<file path="src/rtl/seg_display_ctrl.sv">
// Multi-digit 7-segment display controller: latches a value, converts it to
// hex or (signed) decimal digits via sequential double-dabble, and drives segs.
module seg_display_ctrl #(
  parameter int DIGITS     = 4,
  parameter int WIDTH      = 32,
  parameter int ACTIVE_LOW = 1
) (
  input  logic                  clock,
  input  logic                  reseta,
  input  logic                  escrever,
  input  logic [WIDTH-1:0]      entrada,
  input  logic [1:0]            modo,
  output logic                  ocupado,
  output logic                  estouro,
  output logic [7*DIGITS-1:0]   segs
);

  localparam int NBCD = (WIDTH * 3) / 10 + 1;
  localparam int CW   = $clog2(WIDTH + 1);
  localparam logic [CW-1:0]       LAST     = CW'(WIDTH - 1);
  localparam logic [6:0]          SEG_DASH = 7'h40;
  localparam logic [7*DIGITS-1:0] SEGS_OFF = {(7*DIGITS){ACTIVE_LOW != 0}};

  typedef enum logic [1:0] {IDLE, CONVERT, LOAD} state_t;
  typedef enum logic [1:0] {
    MODE_HEX   = 2'b00,
    MODE_UDEC  = 2'b01,
    MODE_SDEC  = 2'b10,
    MODE_BLANK = 2'b11
  } mode_t;

  state_t              state_q, state_d;
  mode_t               mode_q;
  logic [WIDTH-1:0]    val_q;
  logic [WIDTH-1:0]    shift_q;
  logic [WIDTH-1:0]    mag_in;
  logic [4*NBCD-1:0]   bcd_q, bcd_next, adj;
  logic [CW-1:0]       cnt_q;
  logic                neg_q;

  logic [7*DIGITS-1:0]        lit_d;
  logic                       ovf_d;
  logic                       seen;
  logic [3:0]                 digit;
  int                         mag_digits;
  logic [4*(NBCD+DIGITS)-1:0] bcd_pad;
  logic [WIDTH+4*DIGITS-1:0]  val_pad;

  // Active-high segment pattern (a..g on bits 0..6) for one nibble.
  function automatic logic [6:0] seg_of(input logic [3:0] n);
    case (n)
      4'h0: seg_of = 7'h3F;  4'h1: seg_of = 7'h06;
      4'h2: seg_of = 7'h5B;  4'h3: seg_of = 7'h4F;
      4'h4: seg_of = 7'h66;  4'h5: seg_of = 7'h6D;
      4'h6: seg_of = 7'h7D;  4'h7: seg_of = 7'h07;
      4'h8: seg_of = 7'h7F;  4'h9: seg_of = 7'h6F;
      4'hA: seg_of = 7'h77;  4'hB: seg_of = 7'h7C;
      4'hC: seg_of = 7'h39;  4'hD: seg_of = 7'h5E;
      4'hE: seg_of = 7'h79;  default: seg_of = 7'h71;
    endcase
  endfunction

  assign ocupado = (state_q != IDLE);

  // Two's complement on WIDTH bits so the most negative value yields its true magnitude.
  assign mag_in = (modo == MODE_SDEC && entrada[WIDTH-1]) ? (~entrada) + WIDTH'(1) : entrada;

  always_ff @(posedge clock or posedge reseta) begin
    if (reseta) state_q <= IDLE;
    else        state_q <= state_d;
  end

  // NOTE: every combinational output gets a default first so no path infers a latch.
  always_comb begin
    state_d = state_q;
    case (state_q)
      IDLE:    if (escrever) state_d = (modo == MODE_UDEC || modo == MODE_SDEC) ? CONVERT : LOAD;
      CONVERT: if (cnt_q == LAST) state_d = LOAD;
      LOAD:    state_d = IDLE;
      default: state_d = IDLE;
    endcase
  end

  // Double-dabble step: add 3 to every BCD digit >= 5, then shift in the next binary bit.
  always_comb begin
    adj = bcd_q;
    for (int i = 0; i < NBCD; i++) begin
      if (adj[4*i +: 4] >= 4'd5) adj[4*i +: 4] = adj[4*i +: 4] + 4'd3;
    end
    bcd_next = {adj[4*NBCD-2:0], shift_q[WIDTH-1]};
  end

  always_comb begin
    lit_d      = '0;
    ovf_d      = 1'b0;
    seen       = 1'b0;
    digit      = '0;
    mag_digits = DIGITS;
    bcd_pad    = {{(4*DIGITS){1'b0}}, bcd_q};
    val_pad    = {{(4*DIGITS){1'b0}}, val_q};
    case (mode_q)
      MODE_HEX: begin
        for (int i = 0; i < DIGITS; i++) lit_d[7*i +: 7] = seg_of(val_pad[4*i +: 4]);
        for (int b = 0; b < WIDTH; b++) begin
          if (b >= 4*DIGITS && val_q[b]) ovf_d = 1'b1;
        end
      end
      MODE_UDEC, MODE_SDEC: begin
        if (neg_q) begin
          mag_digits = DIGITS - 1;
          lit_d[7*(DIGITS-1) +: 7] = SEG_DASH;
        end
        // Scan from the most significant digit so leading zeros stay blank.
        for (int i = DIGITS - 1; i >= 0; i--) begin
          if (i < mag_digits) begin
            digit = bcd_pad[4*i +: 4];
            if (digit != 4'd0 || i == 0) seen = 1'b1;
            if (seen) lit_d[7*i +: 7] = seg_of(digit);
          end
        end
        for (int i = 0; i < NBCD; i++) begin
          if (i >= mag_digits && bcd_q[4*i +: 4] != 4'd0) ovf_d = 1'b1;
        end
      end
      default: begin
        lit_d = '0;
        ovf_d = 1'b0;
      end
    endcase
    if (ovf_d) lit_d = {DIGITS{SEG_DASH}};
  end

  // NOTE: sequential state uses non-blocking assignments so all registers update together.
  always_ff @(posedge clock or posedge reseta) begin
    if (reseta) begin
      // NOTE: every register, including the BCD and latched datapath, is cleared on reset.
      val_q   <= '0;
      mode_q  <= MODE_HEX;
      neg_q   <= 1'b0;
      shift_q <= '0;
      bcd_q   <= '0;
      cnt_q   <= '0;
      segs    <= SEGS_OFF;
      estouro <= 1'b0;
    end else begin
      case (state_q)
        IDLE: begin
          if (escrever) begin
            val_q   <= entrada;
            mode_q  <= mode_t'(modo);
            neg_q   <= (modo == MODE_SDEC) && entrada[WIDTH-1];
            shift_q <= mag_in;
            bcd_q   <= '0;
            cnt_q   <= '0;
          end
        end
        CONVERT: begin
          bcd_q   <= bcd_next;
          shift_q <= shift_q << 1;
          cnt_q   <= cnt_q + 1'b1;
        end
        LOAD: begin
          segs    <= (ACTIVE_LOW != 0) ? ~lit_d : lit_d;
          estouro <= ovf_d;
        end
        default: ;
      endcase
    end
  end

endmodule

</file>
<file path="config.mk">
export PLATFORM = ihp-sg13g2
export DESIGN_NAME = seg_display_ctrl
export DESIGN_NICKNAME = d
export VERILOG_FILES = /design/src/rtl/seg_display_ctrl.sv
export SDC_FILE = /design/constraint.sdc
export NUM_CORES = 1
export LEC_CHECK = 0
export ABC_AREA = 1
export BUFFER_PORTS_ARGS = -buffer_cell sg13g2_buf_2
export CAP_MARGIN = 5
export CELL_PAD_IN_SITES_DETAIL_PLACEMENT = 0
export CELL_PAD_IN_SITES_GLOBAL_PLACEMENT = 1
export CORE_AREA = 18 18 201 204
export CTS_CLUSTER_SIZE = 5
export DETAILED_ROUTE_END_ITERATION = 10
export DIE_AREA = 0 0 219 222
export PLACE_DENSITY = 0.89
export SETUP_SLACK_MARGIN = 0.2
export SLEW_MARGIN = 15
export SYNTH_ARGS = -nofsm -noshare
export SYNTH_HDL_FRONTEND = slang
export SYNTH_SLANG_ARGS = --single-unit
</file>
<file path="constraint.sdc">
create_clock -name clock -period 3.6 [get_ports clock]
set_clock_uncertainty 0.05 [all_clocks]
set_input_delay 0.18 -clock clock [delete_from_list [all_inputs] [get_ports clock]]
set_output_delay 0.18 -clock clock [all_outputs]
set_load 0.05 [all_outputs]
</file>
==> results of run 1 <==
## layout make-up
class,count,area share [%]
Clock buffer,49,8.188
Clock inverter,16,0.4741
Inverter,189,5.639
Multi-Input combinational cell,777,37.75
Sequential cell,144,38.40
Timing Repair Buffer,184,9.551
## through the flow
stage	std cells	utilization (%)	hold slack, ns	total power [mW]
finish	1359	55.51	0.03415	7.154
global route	1359	55.51	0.01559	7.554
CTS	1359	55.51	0.005857	7.171
detailed placement	1261	49.07	0.2328	5.224
global placement	1261	49.07	0.2247	5.200
floorplan	1171	-	0.2146	4.598
## cells by family (layout without fill, tap and decap cells)
family / count (synthesis) / in the layout / synth area share [%]
xor gates and xnor gates: 28 / 28 / 2.627
DFF: 144 / 144 / 45.61
muxes: 3 / 3 / 0.3519
buffers and inverters: 250 / 438 / 9.571
and+or+nand+nor: 375 / 375 / 19.28
AOI/OAI and AO/OA: 371 / 371 / 22.56
## flip-flops by register name (all words and copies together), names as in the netlist
name     flops
neg_q        1
segs        28
shift_q     32
val_q       32
estouro      1
bcd_q       40
mode_q       2
state_q      2
cnt_q        6
## worst paths after layout
kind                             startpoint           to  slack, ns  depth (start not counted)
worst max-delay path             entrada[0]  shift_q[30]       1.38                         14
worst min-delay path            entrada[21]    val_q[21]       0.03                          3
min in group asynchronous            reseta    bcd_q[22]       0.19                          2
max in group asynchronous            reseta    val_q[19]       2.34                          6
worst max register to register    mode_q[1]     segs[12]       1.66                          8
worst min register to register     segs[15]     segs[15]       0.24                          2
## worst reg2reg max path, delay by kind of cell (launching register included)
| kind | cells | stage delay (ns) |
|---|---|---|
| buf+inv | 1 | 0.32 |
| flops | 1 | 0.20 |
| compound gates | 3 | 0.43 |
| xor+xnor | 1 | 0.42 |
| simple gates | 3 | 0.38 |
## power breakdown
group | internal, mW | switching [mW]
Sequential | 2.92 | 0.198
Clock | 1.33 | 0.578
Combinational | 0.660 | 1.46
## cell usage in the layout, fill, tap and decap left out, types with 3 or more instances in the layout
master and count:
sg13g2_nor2_1 105, sg13g2_xnor2_1 26, sg13g2_nor3_2 3, sg13g2_mux2_1 3, sg13g2_a21o_1 17, sg13g2_nand2_1 167, sg13g2_dfrbpq_1 144, sg13g2_nand2b_1 12
sg13g2_inv_1 203, sg13g2_buf_1 85, sg13g2_nor4_1 6, sg13g2_buf_16 16, sg13g2_nor3_1 13, sg13g2_a22oi_1 32, sg13g2_dlygate4sd3_1 33, sg13g2_nand3_1 48
sg13g2_nand4_1 7, sg13g2_buf_2 66, sg13g2_nand3b_1 5, sg13g2_o21ai_1 240, sg13g2_buf_8 33, sg13g2_a21oi_1 81
## metal layers
metal	GRT usage (%)	share of wire [%]	up-vias	wire [µm]
Metal5	0	0.038	-	12
Metal4	0.2023	3.8	4	1207
Metal3	13.49	43	184	13610
Metal2	22.58	53	3656	16700
Metal1	-	-	4315	-
==> run_results.csv, run 1 <==
group,metric,value,unit
outcome,outcome,"finished with violations",
outcome,failing_checks,"fanout limit",
die,placement_rows,48,
synth,synth_sequential_area_ratio,45.61,%
synth,yosys.area.top_type,"sg13g2_dfrbpq_1",
place,dp_hpwl,24000,µm
synth,synthesis.yosys.warnings,1,
global_routing,grt_start_max_net_pins,17,
final_layout,antenna-diode-count,0,
timing,clock.fmax,451.1,MHz
global_routing,antenna_violations_before_repair,0,
place,gpl.final_weighted_congestion,0.4913,
cts,tritoncts,"done",
cts,tritoncts.num_buffers,49,
power_and_ir_drop,ir_worst_vdd,10.51,mV
cts,clock_sink_count,144,
detailed_routing,antenna_violating_nets_post_route,0,
min_path,classification_of_the_worst_slack_hold_path,"input pin to flop",
timing,timing.final.max_slew_violations,0,
worst_setup_path,crit_type,"input pin to flop",
synth,synth_largest_type_area_fraction,45.61,%
die,floorplan.initialDensity,46.74,%
timing,pins_over_their_fanout_limit,1,
die,die_x,219,µm
synth,post_synth_num_cell_types,29,
final_layout,syn_to_final_growth,18.75,%
power_and_ir_drop,powerDensity,389.4,mW/mm²
cts,ctsHtreeMaxLevel,5,
timing,final.period_utilization,61.58,%
die,dieHeight,222,µm
detailed_routing,drc,0,
global_routing,grt_remaining_overflow,0,
detailed_routing,dr.first_iter.drc_count,508,
timing,fin_setup_tns,0,ns
die,count_of_inserted_tapcells,0,
worst_setup_path,critical_path.max_stage_delay,0.36,ns
timing,timing.final.setup_violations,0,
cts,ctsResizeCount,0,
synth,synth_fp_nets,1208,
cts,clk_transition_reported_paths,0.02,ns
timing,hold_violations,0,
worst_setup_path,path_delay_family,"simple AND/OR/NAND/NOR gates",
synth,synth-main-ff-cell,"sg13g2_dfrbpq_1",
detailed_routing,routed_wirelength,31530,µm
synth,postSynthRegisterBits,144,
synth,syn-mean-instance-area,13.21,µm²
worst_setup_path,crit_path_start_kind,"input pin",
worst_setup_path,cp_cell_sequence,"dlygate4sd3_1 -> buf_2 -> nor2_2 -> nand4_1 -> nor3_2 -> nand4_1 -> nor3_2 -> nand4_1 -> nor3_2 -> nand3_1 -> nand3_1 -> nand3_1 -> nand2_2 -> nand2_2",
die,std_cell_core_area,0.03309,mm²
cts,insertion_delay,0.37,ns
run,cap_violations,0,
cts,cts-root-to-sink-buffers,3,
worst_setup_path,cp.buffers_inverters,2,
cts,cts-hold-fix-buffers,33,
worst_setup_path,arrival,2.42,ns
detailed_routing,route.detailed.vias_per_inst,6.004,
global_routing,via_count_of_the_first_global_routing_pass,8207,
synth,syn_inst,1171,
global_routing,grt_first_pass_wirelength,50800,µm
global_routing,grt_usage,8.795,%
synth,synth_top_cells_by_count,"240 x sg13g2_o21ai_1, 187 x sg13g2_inv_1, 167 x sg13g2_nand2_1, 144 x sg13g2_dfrbpq_1, 105 x sg13g2_nor2_1",
power_and_ir_drop,power.leakage,1024,nW
place,numPortBuffers,66,
die,design.portCount,67,
cts,post-cts-setup-buffer-count,0,
final_layout,ff_latch_area,0.007054,mm²
timing,rsz0062_at_grt,"false",
detailed_routing,detail_route.first_pass.iterations,7,
synth,ys_top_cells_by_area,"sg13g2_dfrbpq_1 46%, sg13g2_o21ai_1 14%, sg13g2_nand2_1 7.8%",
final_layout,multiInputGateArea,0.006935,mm²
synth,synth.most_common_cell,"sg13g2_o21ai_1",
worst_setup_path,end_kind,"flop",
final_layout,fillers,1874,
synth,synth_area,0.01547,mm²
final_layout,stdcell_area,0.01837,mm²
worst_setup_path,crit_path_top_delay_cell,"sg13g2_dlygate4sd3_1",
worst_setup_path,worstPathRequired,3.80,ns
timing,finalWorstSetupSlack,1.383,ns
detailed_routing,num_vias,8159,
timing,tightest_slew,0.4878,ns
place,postPlaceCellArea,0.01624,mm²
timing,timing.slew.headroom,80.55,%
timing,post-route-min-period,2.217,ns
cts,clock_tree.root_cell,"sg13g2_buf_8",
worst_setup_path,critPathMaxFanout,6,
place,pre_cts_setup_slack,1.431,ns
detailed_routing,wl_per_cell,23.20,µm
final_layout,layout_cell_share_with_drive_strength_beyond_1,9.051,%
die,die_area,0.04862,mm²
final_layout,final_net_count,1382,
Note: power is estimated with default switching activity, not from simulation.
==> inputs of run 2 (changes only) <==
Clock period 3.6 ns to 2.2 ns, I/O delays scaled along.
==> run_results.csv, run 2 (synthesis results as in run 1) <==
group,metric,value,unit
cts,clock_tree.root_cell,"sg13g2_buf_8",
final_layout,layout_cell_share_with_drive_strength_beyond_1,9.531,%
final_layout,final_common_cell,"sg13g2_o21ai_1",
worst_setup_path,crit_type,"input pin to flop",
detailed_routing,dr.first_iter.drc_count,527,
timing,post-route-min-period,1.809,ns
final_layout,stdcell_area,0.01860,mm²
timing,tightest_slew,0.3504,ns
power_and_ir_drop,powerDensity,632.3,mW/mm²
final_layout,finish.cell_count_without_fillers,1385,
final_layout,syn_to_final_growth,20.26,%
worst_setup_path,critPathMaxFanout,6,
outcome,failing_checks,"fanout limit",
worst_setup_path,crit_path_start_kind,"input pin",
worst_setup_path,cp_cell_sequence,"dlygate4sd2_1 -> buf_2 -> nor2_2 -> nand4_1 -> buf_2 -> nor3_2 -> nand4_1 -> nor3_2 -> nand4_1 -> buf_2 -> nor3_2 -> buf_1 -> nand3_1 -> nand2_1 -> nand2_1 -> nand3_1 -> nand2_1 -> nand2_1",
outcome,outcome,"finished with violations",
worst_setup_path,end_kind,"flop",
timing,fin_setup_tns,0,ns
place,postPlaceCellArea,0.01632,mm²
detailed_routing,route.detailed.vias_per_inst,6.097,
global_routing,grt_first_pass_wirelength,51360,µm
timing,clock.fmax,552.6,MHz
place,dp_hpwl,24230,µm
final_layout,largest_registers,"bcd_q (40), shift_q (32), val_q (32)",
detailed_routing,routed_wirelength,32280,µm
cts,insertion_delay,0.37,ns
die,count_of_inserted_tapcells,0,
die,std_cell_core_area,0.03309,mm²
final_layout,antenna-diode-count,0,
global_routing,via_count_of_the_first_global_routing_pass,8310,
global_routing,antenna_violations_before_repair,0,
cts,clock_sink_count,144,
global_routing,grt_usage,8.887,%
die,die_area,0.04862,mm²
worst_setup_path,worstPathRequired,2.40,ns
min_path,classification_of_the_worst_slack_hold_path,"input pin to flop",
run,cap_violations,0,
final_layout,final_net_count,1408,
die,dieHeight,222,µm
detailed_routing,num_vias,8444,
place,numPlacedInstances,1270,
cts,tritoncts.num_buffers,49,
global_routing,grt_remaining_overflow,0,
final_layout,register_bank_with_the_most_flops,"bcd_q",
detailed_routing,wl_per_cell,23.31,µm
worst_setup_path,timing.critical_path.mode_cell,"sg13g2_nand2_1",
worst_setup_path,critical_path.max_stage_delay,0.24,ns
die,die_x,219,µm
worst_setup_path,arrival,2.01,ns
cts,clk_transition_reported_paths,0.02,ns
cts,ctsHtreeMaxLevel,5,
detailed_routing,drc,0,
die,floorplan.initialDensity,46.74,%
timing,timing.final.setup_violations,0,
detailed_routing,antenna_violating_nets_post_route,0,
place,gpl.final_weighted_congestion,0.4951,
detailed_routing,detail_route.first_pass.iterations,5,
timing,timing.final.max_slew_violations,0,
final_layout,largest_register_ffs,40,
die,design.portCount,67,
timing,hold_violations,0,
timing,rsz0062_at_grt,"false",
timing,final.period_utilization,82.25,%
power_and_ir_drop,power.leakage,1013,nW
worst_setup_path,crit_path_top_delay_cell,"sg13g2_nand4_1",
global_routing,grt_start_max_net_pins,17,
cts,cts-root-to-sink-buffers,3,
final_layout,layout.cells.most_common_list,"240 x sg13g2_o21ai_1, 200 x sg13g2_inv_1, 167 x sg13g2_nand2_1",
timing,pins_over_their_fanout_limit,1,
timing,timing.slew.headroom,86.03,%
cts,tritoncts,"done",
power_and_ir_drop,ir_worst_vdd,19.16,mV
die,placement_rows,48,
place,numPortBuffers,66,
[run 2: final cells by class]
type / count / area (µm²)
fill: 1856 / 14490
timing repair buffer: 210 / 1974
clock buffer: 49 / 1504
inverter: 189 / 1049
multi-input combinational: 777 / 6935
sequential: 144 / 7054
clock inverter: 16 / 87.09
[run 2: metrics by stage]
step / power, mW / worst slack (ns) / util [%] / hold WS, ns
4_1_cts: 11.78 / 0.2174 / 55.88 / 0.03438
3_3_place_gp: 8.558 / 0.2491 / 49.30 / 0.2241
3_5_place_dp: 8.592 / 0.1969 / 49.30 / 0.2305
2_1_floorplan: 7.506 / 0.5089 / - / 0.1594
5_1_grt: 12.39 / 0.2310 / 56.21 / 0.06087
6_report: 11.76 / 0.3905 / 56.21 / 0.06665
[run 2: repair_timing]
item / in CTS / in global routing
hold endpoints to repair: 51 / 0
resized for setup: 0 / 9
setup buffers: 0 / 14
setup endpoints to repair: 0 / 9
hold buffers: 36 / 0
[run 2: critical path, delay by kind of cell]
kind / cells / cell delay, ns
buffers and inverters: 5 / 0.60
and+or+nand+nor: 13 / 1.30
[run 2: power breakdown]
group	total, mW	internal, mW	switching, mW
combinational	3.52	1.10	2.42
sequential	5.11	4.79	0.327
clock	3.13	2.18	0.954
[run 2: worst paths after layout]
kind | startpoint | end | slack, ns | cells after the start
hold / removal | entrada[0] | shift_q[1] | 0.07 | 5
min in group asynchronous | reseta | segs[2] | 0.39 | 3
setup / recovery | entrada[1] | shift_q[29] | 0.39 | 18
hold reg to reg | segs[23] | segs[23] | 0.24 | 2
setup reg to reg | state_q[0] | shift_q[17] | 0.46 | 10
max in group asynchronous | reseta | shift_q[7] | 1.02 | 6
[run 2: layer usage]
layer	track usage, %	wire [µm]	vias to the layer above
Metal2	22.63	16890	3876
Metal5	0	0	-
Metal1	-	-	4367
Metal4	0	1281	0
Metal3	13.94	14100	201
==> inputs of run 3 (changes only) <==
Settings changed: CORE_AREA 18 18 201 204 to 18 18 211 214, DIE_AREA 0 0 219 222 to 0 0 229 232, PLACE_DENSITY 0.89 to 0.85.
Clock period 2.2 ns to 1.5 ns, I/O delays scaled along.
==> run_results.csv, run 3 (synthesis results as in run 1) <==
group,metric,value,unit
worst_setup_path,crit_path_start_kind,"input pin",
power_and_ir_drop,p_total,17.76,mW
die,die_area,0.05313,mm²
power_and_ir_drop,powerDensity,892.8,mW/mm²
worst_setup_path,worst_r2r_startpoint,"bcd_q[12]",
final_layout,largest_registers,"bcd_q (40), shift_q (32), val_q (32)",
min_path,classification_of_the_worst_slack_hold_path,"input pin to flop",
global_routing,grt_start_max_net_pins,17,
cts,insertion_delay,0.37,ns
cts,cts-root-to-sink-buffers,3,
place,gpl.final_weighted_congestion,0.5061,
global_routing,grt_first_pass_wirelength,54140,µm
final_layout,largest_register_ffs,40,
place,numPortBuffers,66,
timing,finalWorstSetupSlack,-0.02135,ns
final_layout,final_net_count,1504,
global_routing,via_count_of_the_first_global_routing_pass,8728,
detailed_routing,num_vias,8842,
worst_setup_path,path_delay_family,"buffers and inverters",
worst_setup_path,worstPathRequired,1.69,ns
worst_setup_path,arrival,1.71,ns
cts,ctsHtreeMaxLevel,5,
worst_setup_path,cp.buffers_inverters,12,
timing,tightest_slew,0.2733,ns
die,design.portCount,67,
worst_setup_path,setup.worst_path.start,"entrada[0]",
timing,timing.final.setup_violations,3,
detailed_routing,route.detailed.vias_per_inst,5.970,
timing,timing.slew.headroom,89.10,%
worst_setup_path,critPathMaxFanout,3,
cts,clock_tree.root_cell,"sg13g2_buf_8",
power_and_ir_drop,power.leakage,1204,nW
timing,final.period_utilization,101.4,%
cts,tritoncts,"done",
timing,clock.fmax,657.3,MHz
timing,fin_setup_tns,-0.03674,ns
worst_setup_path,crit_path_top_delay_cell,"sg13g2_nand4_1",
final_layout,ff_latch_area,0.007058,mm²
detailed_routing,routed_wirelength,34160,µm
die,placement_rows,51,
outcome,failing_checks,"fanout limit, setup timing",
timing,pins_over_their_fanout_limit,1,
worst_setup_path,timing.critical_path.mode_cell,"sg13g2_buf_1",
timing,post-route-min-period,1.521,ns
detailed_routing,antenna_violating_nets_post_route,0,
min_path,worstHoldStart,"entrada[11]",
cts,tritoncts.num_buffers,49,
final_layout,antenna-diode-count,0,
die,count_of_inserted_tapcells,0,
final_layout,syn_to_final_growth,28.56,%
place,pre_cts_setup_slack,-0.3224,ns
final_layout,layout.cells.most_common_list,"240 x sg13g2_o21ai_1, 191 x sg13g2_inv_1, 161 x sg13g2_buf_1",
final_layout,fillers,2117,
global_routing,grt_remaining_overflow,0,
worst_setup_path,end_kind,"flop",
cts,clock_sink_count,144,
final_layout,finalCoreUtilization,53.60,%
final_layout,finish.cell_count_without_fillers,1481,
die,die_x,229,µm
die,dieHeight,232,µm
detailed_routing,wl_per_cell,23.07,µm
final_layout,final_common_cell,"sg13g2_o21ai_1",
power_and_ir_drop,ir_worst_vdd,54.13,mV
detailed_routing,drc,0,
place,dp_hpwl,25250,µm
final_layout,multiInputGateArea,0.007045,mm²
outcome,outcome,"finished with violations",
detailed_routing,dr.first_iter.drc_count,502,
die,std_cell_core_area,0.03711,mm²
cts,clk_transition_reported_paths,0.03,ns
timing,hold_violations,0,
run,cap_violations,0,
die,floorplan.initialDensity,41.69,%
worst_setup_path,critical_path.max_stage_delay,0.19,ns
detailed_routing,detail_route.first_pass.iterations,5,
final_layout,layout_cell_share_with_drive_strength_beyond_1,13.91,%
global_routing,grt_usage,8.450,%
timing,rsz0062_at_grt,"true",
timing,timing.final.max_slew_violations,0,
final_layout,register_bank_with_the_most_flops,"bcd_q",
worst_setup_path,cp_cell_sequence,"buf_16 -> nor2_2 -> nand4_1 -> nor3_2 -> buf_1 -> buf_1 -> buf_2 -> buf_2 -> buf_1 -> buf_1 -> buf_1 -> buf_1 -> buf_1 -> buf_1 -> buf_2 -> nand3_1 -> nand2_1 -> xnor2_1 -> o21ai_1 -> o21ai_1",
global_routing,antenna_violations_before_repair,0,
worst_setup_path,crit_type,"input pin to flop",
place,numPlacedInstances,1344,
[run 3: changes by cell type in the layout (fill, tap and decap cells not counted), sizes merged]
cell	before	now
dlygate4sd3	32	36
dlygate4sd2	4	0
buf	223	319
[run 3: area by class of cell]
cell class | count | share of cell area, %
Multi-Input combinational cell | 777 | 35.43
Inverter | 189 | 5.428
Timing Repair Buffer | 306 | 15.66
Clock buffer | 49 | 7.563
Sequential cell | 144 | 35.49
Clock inverter | 16 | 0.4379
[run 3: metrics by stage]
step | hold WS, ns | instance area [µm²]
floorplan | 0.1244 | 15500
global placement | 0.2033 | 16940
detailed placement | 0.2062 | 16940
CTS | 0.009069 | 19560
global route | 0.02090 | 19890
finish | 0.02634 | 19890
[run 3: worst min-delay path, stage by stage]
cell and delay (ns):
sg13g2_buf_2 0.06, sg13g2_inv_1 0.05, sg13g2_xnor2_1 0.09, sg13g2_o21ai_1 0.06, sg13g2_o21ai_1 0.05
[run 3: metal layers]
layer	up-vias	GRT usage, %	wire, µm
Metal4	2	0.3956	1466
Metal5	-	0	4
Metal3	236	13.22	14560
Metal2	4040	20.92	18130
Metal1	4564	-	-
[run 3: power breakdown]
group | internal (mW) | switching (mW)
Clock | 3.19 | 1.43
Sequential | 7.01 | 0.464
Combinational | 2.02 | 3.63
[run 3: worst paths after layout]
check	end	slack, ns	depth (start not counted)
min in group asynchronous	bcd_q[28]	0.35	4
worst min register to register	cnt_q[2]	0.24	2
worst max-delay path	shift_q[9]	-0.02	20
max in group asynchronous	shift_q[9]	0.58	5
worst min-delay path	shift_q[11]	0.03	5
worst max register to register	segs[7]	0.05	10
[run 3: timing repair]
| action | 4_1_cts | 5_1_grt |
|---|---|---|
| gates resized for setup | 37 | 49 |
| setup endpoints to repair | 49 | 84 |
| endpoints found under the hold margin | 55 | 0 |
| pin swaps | 9 | 22 |
| hold buffers | 36 | 0 |
| setup buffers | 29 | 7 |
